==> config.mk <==
export PLATFORM = ihp-sg13g2
export DESIGN_NAME = message_receiver
export DESIGN_NICKNAME = d
export VERILOG_FILES = /design/src/rtl/message_receiver.sv
export SDC_FILE = /design/constraint.sdc
export NUM_CORES = 1
export LEC_CHECK = 0
export BUFFER_PORTS_ARGS = -buffer_cell sg13g2_buf_4
export CORE_AREA = 25 25 110 113
export CTS_CLUSTER_SIZE = 7
export DETAILED_ROUTE_END_ITERATION = 6
export DIE_AREA = 0 0 135 138
export SLEW_MARGIN = 30
export SYNTH_ARGS = -nofsm -noshare
export SYNTH_HDL_FRONTEND = slang
export SYNTH_SLANG_ARGS = --single-unit
==> constraint.sdc <==
create_clock -name clk -period 1.6 [get_ports clk]
set_clock_uncertainty 0.05 [all_clocks]
set_input_delay 0 -clock clk [delete_from_list [all_inputs] [get_ports clk]]
set_output_delay 0 -clock clk [all_outputs]
set_load 0.02 [all_outputs]
==> src/rtl/message_receiver.sv <==
// Serial message receiver: mid-bit samples a start/message/pad frame and presents the message.
// Result pulse (msg_valid or frame_err) comes one cycle after the final sample; no backpressure, the consumer must take each pulse.
module message_receiver #(
  parameter int BIT_PERIOD = 1024,
  parameter int MSG_W      = 5,
  parameter int FRAME_BITS = 10
) (
  input  logic             clk,
  input  logic             reset,
  input  logic             en,
  input  logic             ser_in,
  output logic [MSG_W-1:0] msg_out,
  output logic             msg_valid,
  output logic             frame_err,
  output logic             busy
);

  localparam int PW = (BIT_PERIOD > 1) ? $clog2(BIT_PERIOD) : 1;
  localparam int BW = (FRAME_BITS > 1) ? $clog2(FRAME_BITS) : 1;

  localparam logic [PW-1:0] HALF_LAST  = PW'(BIT_PERIOD / 2 - 1);
  localparam logic [PW-1:0] PER_LAST   = PW'(BIT_PERIOD - 1);
  localparam logic [BW-1:0] MSG_LAST   = BW'(MSG_W);
  localparam logic [BW-1:0] FRAME_LAST = BW'(FRAME_BITS - 1);
  localparam bit            NO_PAD     = (FRAME_BITS == MSG_W + 1);

  typedef enum logic [2:0] {
    IDLE,
    START_CHK,
    DATA,
    PAD,
    DONE
  } state_e;

  state_e           state_q, state_d;
  logic             sync1_q, ser_s_q, ser_d_q;
  logic [PW-1:0]    per_cnt_q, per_cnt_d;
  logic [BW-1:0]    bit_cnt_q, bit_cnt_d;
  logic [MSG_W-1:0] shift_q, shift_d;
  logic [MSG_W:0]   shift_ext;
  logic             pad_err_q, pad_err_d;
  logic [MSG_W-1:0] msg_out_q, msg_out_d;
  logic             msg_valid_q, msg_valid_d;
  logic             frame_err_q, frame_err_d;
  logic             tick;
  logic             rise;

  assign rise = ser_s_q & ~ser_d_q;

  // Sample strobe: half a bit into the start bit, then once per full bit period.
  always_comb begin
    tick = 1'b0;
    case (state_q)
      START_CHK: tick = (per_cnt_q == HALF_LAST);
      DATA, PAD: tick = (per_cnt_q == PER_LAST);
      default:   tick = 1'b0;
    endcase
  end

  always_ff @(posedge clk or negedge reset) begin
    if (!reset) begin
      sync1_q <= 1'b0;
      ser_s_q <= 1'b0;
      ser_d_q <= 1'b0;
      state_q <= IDLE;
    end else begin
      sync1_q <= ser_in;
      ser_s_q <= sync1_q;
      ser_d_q <= ser_s_q;
      state_q <= state_d;
    end
  end

  always_comb begin
    state_d = state_q;
    case (state_q)
      IDLE: begin
        if (en && rise) state_d = START_CHK;
      end
      START_CHK: begin
        if (tick) state_d = ser_s_q ? DATA : IDLE;
      end
      DATA: begin
        if (tick && (bit_cnt_q == MSG_LAST)) state_d = NO_PAD ? DONE : PAD;
      end
      PAD: begin
        if (tick && (bit_cnt_q == FRAME_LAST)) state_d = DONE;
      end
      DONE:    state_d = IDLE;
      default: state_d = IDLE;
    endcase
  end

  // Datapath: period/bit counters, message shift register, sticky pad error.
  always_comb begin
    per_cnt_d = per_cnt_q;
    bit_cnt_d = bit_cnt_q;
    shift_d   = shift_q;
    pad_err_d = pad_err_q;
    shift_ext = {shift_q, ser_s_q};
    case (state_q)
      IDLE: begin
        per_cnt_d = '0;
        bit_cnt_d = '0;
      end
      START_CHK: begin
        if (tick) begin
          per_cnt_d = '0;
          bit_cnt_d = ser_s_q ? BW'(1) : '0;
        end else begin
          per_cnt_d = per_cnt_q + PW'(1);
        end
      end
      DATA, PAD: begin
        if (tick) begin
          per_cnt_d = '0;
          bit_cnt_d = (bit_cnt_q == FRAME_LAST) ? '0 : bit_cnt_q + BW'(1);
          if (state_q == DATA) shift_d = shift_ext[MSG_W-1:0];
          else                 pad_err_d = pad_err_q | ser_s_q;
        end else begin
          per_cnt_d = per_cnt_q + PW'(1);
        end
      end
      DONE: begin
        per_cnt_d = '0;
        bit_cnt_d = '0;
        pad_err_d = 1'b0;
      end
      default: begin
        per_cnt_d = '0;
        bit_cnt_d = '0;
      end
    endcase
  end

  always_comb begin
    msg_valid_d = (state_q == DONE) && !pad_err_q;
    frame_err_d = (state_q == DONE) && pad_err_q;
    msg_out_d   = msg_valid_d ? shift_q : msg_out_q;
  end

  always_ff @(posedge clk or negedge reset) begin
    if (!reset) begin
      per_cnt_q   <= '0;
      bit_cnt_q   <= '0;
      shift_q     <= '0;
      pad_err_q   <= 1'b0;
      msg_out_q   <= '0;
      msg_valid_q <= 1'b0;
      frame_err_q <= 1'b0;
    end else begin
      per_cnt_q   <= per_cnt_d;
      bit_cnt_q   <= bit_cnt_d;
      shift_q     <= shift_d;
      pad_err_q   <= pad_err_d;
      msg_out_q   <= msg_out_d;
      msg_valid_q <= msg_valid_d;
      frame_err_q <= frame_err_d;
    end
  end

  assign msg_out   = msg_out_q;
  assign msg_valid = msg_valid_q;
  assign frame_err = frame_err_q;
  assign busy      = (state_q != IDLE);

endmodule

==> results.tsv <==
stage	metric	value	unit
outcome	outcome	finished clean	
route	drt total wl	4035	um
global_route	GR Util All Layers	3.312	%
logic_synthesis	sequential element share of the synthesized area	58.09	%
placement	last weighted congestion value of the routability-driven placer	0.4727	
min_path	path category of the worst min-delay check	input pin to register	
clocking	quantity of hold-fixing buffers added after cts	2	
critical_path	register-to-register path setup slack	0.23	ns
route	number of remaining DRC errors	0	
timing	number of max-fanout violations in the final report	0	
logic_synthesis	syn_nets	151	
timing	final count of negative-setup-slack endpoints	0	
route	Vias per Instance	6.189	
clocking	TritonCTS clock tree	built	
critical_path	critical register-to-register path startpoint	per_cnt_q[0]$_DFF_PN0_	
critical_path	Data arrival, critical path	1.42	ns
clocking	post-cts sizing count	0	
floorplan	die width	135	um
floorplan	overall die area	18630	um^2
timing	unrepaired setup endpoints after global routing	no	
global_route	maximum number of pins on one net before global-route repair	9	
critical_path	class of the most critical setup path	register to register	
critical_path	Crit. End Element	register	
floorplan	count of pins on the block boundary	12	
logic_synthesis	number of storage elements in the synthesis netlist	33	
pwr	VDD IR max	1.946	mV
job	Max Cap Viol	0	
final_layout	fin nets	179	
floorplan	starting utilization of the core area	39.62	%
clocking	CTS H-Tree Depth	3	
critical_path	R2R depth	5	
timing	post-layout minimum cycle time	1.372	ns
critical_path	kind of launch point of the worst setup path	register	
final_layout	number of antenna diodes	0	
placement	half-perimeter wire length after detailed placement	2989	um
route	drt pass-1 iters	4	
pwr	total design power	1543	uW
floorplan	placeable core region	7025	um^2
route	count of vias placed by the detailed router	1114	
global_route	number of antenna violations at the first check in global routing	0	
clocking	Clock transition at path regs	0.04	ns
clocking	clock sinks	33	
timing	pin slew with the least headroom to its limit	0.3401	ns
logic_synthesis	mean instance size in the synthesized netlist	18.93	um^2
clocking	Clock Tree Buf Depth	2	
clocking	number of buffers inserted to repair setup after CTS	0	
timing	period utilisation layout	85.73	%
global_route	global-route wire length before repair	6782	um
logic_synthesis	combined area of all synthesized cells	2783	um^2
placement	worst slack, placed	0.2471	ns
critical_path	Reg2Reg Capture Point	state_q[0]$_DFFE_PN0P_	
floorplan	Std-Cell Rows	22	
route	number of design-rule violations left by the first detailed-router iteration	36	
critical_path	Worst setup endpoint	state_q[0]$_DFFE_PN0P_	
pwr	power density relative to cell area	489.6	nW/um^2
final_layout	Area Overhead vs Synth	13.23	%
clocking	number of buffers created by CTS	9	
timing	final total negative setup slack	0	ns
pwr	leakage power summed over all cells	0.2554	uW
critical_path	worst path required time	1.65	ns
floorplan	num tapcells	0	
route	routed len/inst	22.42	um
critical_path	critical path fanouts, max	6	
timing	Rel. slew slack	86.44	%
placement	total of buffers placed on input and output ports	11	
global_route	grt total ovfl	0	
timing	FMAX	729.0	MHz
global_route	via count of the first global-routing pass	1178	
final_layout	fraction of final layout cells sized beyond drive strength 1	13.33	%
clocking	cell at the root of the clock tree	sg13g2_buf_4	
timing	Hold Fails Final Rpt	0	
critical_path	Critical Path Source	per_cnt_q[0]$_DFF_PN0_	
floorplan	Die Ht	138	um
route	remaining number of nets flagged by the antenna check after routing	0	
placement	number of cells after detailed placement	162	
timing	Max Slew Vio Count	0	
logic_synthesis	library cells used by synthesis	26	
final_layout	number of non-filler instances in the completed layout	180	
clocking	clock insertion delay at the later pin of the skew report	0.22	ns
logic_synthesis	post-synthesis instance total	147	
timing	final setup slack of the worst path	0.2283	ns
logic_synthesis	number of warning messages in the yosys log	1	
[logic make-up (layout without fill, tap and decap cells)]
kind of cell	Yosys count	after routing	share of synthesized area (%)
simple gates	58	58	18.64
flops	33	33	58.09
compound gates	22	22	7.690
mux	11	11	7.236
xor+xnor	8	8	4.172
buf+inv	15	48	4.172
[critical path: stages (launching register included)]
cell             delay [ns]
sg13g2_dfrbpq_1        0.23
sg13g2_nand4_1         0.25
sg13g2_nor3_2          0.16
sg13g2_and4_1          0.28
sg13g2_mux2_2          0.22
sg13g2_a21oi_1         0.07
[sequential cells by signal, indices dropped and copies added (netlist names)]
signal and cells:
per_cnt_q 10, msg_valid 1, frame_err 1, pad_err_q 1
msg_out 5, ser_s_q 1, sync1_q 1, ser_d_q 1
bit_cnt_q 4, shift_q 5, state_q 3
[synth_stat cells]
master / instances / area share (%)
sg13g2_dfrbpq_1: 33 / 58
sg13g2_nor2_1: 22 / 5.7
sg13g2_o21ai_1: 11 / 3.6
sg13g2_mux2_1: 10 / 6.5
sg13g2_nand2_1: 10 / 2.6
sg13g2_inv_1: 9 / 1.8
sg13g2_a21oi_1: 7 / 2.3
sg13g2_nand4_1: 7 / 2.7
sg13g2_nand3_1: 5 / 1.6
sg13g2_xnor2_1: 5 / 2.6
sg13g2_buf_1: 4 / 1.0
sg13g2_nand3b_1: 3 / 1.4
sg13g2_nor3_1: 3 / 0.98
sg13g2_xor2_1: 3 / 1.6
sg13g2_a221oi_1: 2 / 1.0
sg13g2_a22oi_1: 2 / 0.78
sg13g2_or2_1: 2 / 0.65
sg13g2_and4_1: 1 / 0.52
sg13g2_buf_4: 1 / 0.52
sg13g2_buf_8: 1 / 0.85
sg13g2_mux2_2: 1 / 0.72
sg13g2_nand2b_1: 1 / 0.33
sg13g2_nor2b_1: 1 / 0.33
sg13g2_nor3_2: 1 / 0.59
sg13g2_nor4_1: 1 / 0.39
sg13g2_nor4_2: 1 / 0.78
[where the power goes]
part | total (uW) | internal [uW] | switching (uW)
sequential | 1100 | 1100 | 2.01
combinational | 18.8 | 7.78 | 11.0
clock | 421 | 219 | 202
total | 1540 | 1330 | 215
[cell type report]
cell class | instances | area [um^2]
multi-input cells | 99 | 1051
flip-flops and latches | 33 | 1617
clock inverters | 7 | 38.10
inverters | 9 | 48.99
repair buffers | 23 | 266.7
fillers | 422 | 3874
clock buffers | 9 | 130.6
[per-stage QoR]
step                util, %  hold slack, ns  cell area, um^2
floorplan                 -        -0.01777             2783
CTS                   44.86        0.009377             3152
detailed placement    41.99         0.04308             2950
global placement      41.99         0.04305             2950
global route          44.86         0.02330             3152
finish                44.86         0.02591             3152
[worst min-delay path by stage]
stage	slack, ns	startpoint	cells after the start	end
finish	0.03	en	5	state_q[0]$_DFFE_PN0P_
global route	0.02	en	5	state_q[0]$_DFFE_PN0P_
CTS	0.009	en	5	state_q[0]$_DFFE_PN0P_
detailed placement	0.04	ser_in	1	sync1_q$_DFF_PN0_
global placement	0.04	ser_in	1	sync1_q$_DFF_PN0_
floorplan	-0.02	ser_in	0	sync1_q$_DFF_PN0_
[layer usage]
layer   vias up  track usage, %  wire length [um]
Metal1      597               -                 -
Metal2      497           7.731              2120
Metal3       20           5.691              1838
Metal4        0               0                76
Metal5        -               0                 0
[cells in the final DEF, fill, tap and decap left out]
cell                  synthesis  layout
sg13g2_buf_1                  4       9
sg13g2_buf_4                  1      20
sg13g2_nand2_1               10      10
sg13g2_mux2_2                 1       1
sg13g2_nand3_1                5       5
sg13g2_dfrbpq_1              33      33
sg13g2_xnor2_1                5       5
sg13g2_xor2_1                 3       3
sg13g2_nor3_2                 1       1
sg13g2_a21oi_1                7       7
sg13g2_nor2b_1                1       1
sg13g2_nor3_1                 3       3
sg13g2_or2_1                  2       2
sg13g2_buf_2                  0       1
sg13g2_mux2_1                10      10
sg13g2_nand4_1                7       7
sg13g2_a221oi_1               2       2
sg13g2_a22oi_1                2       2
sg13g2_nor4_2                 1       1
sg13g2_and4_1                 1       1
sg13g2_nand2b_1               1       1
sg13g2_o21ai_1               11      11
sg13g2_dlygate4sd3_1          0       2
sg13g2_nor2_1                22      22
sg13g2_inv_1                  9      16
sg13g2_nand3b_1               3       3
sg13g2_nor4_1                 1       1
Note: power is estimated with default switching activity, not from simulation.
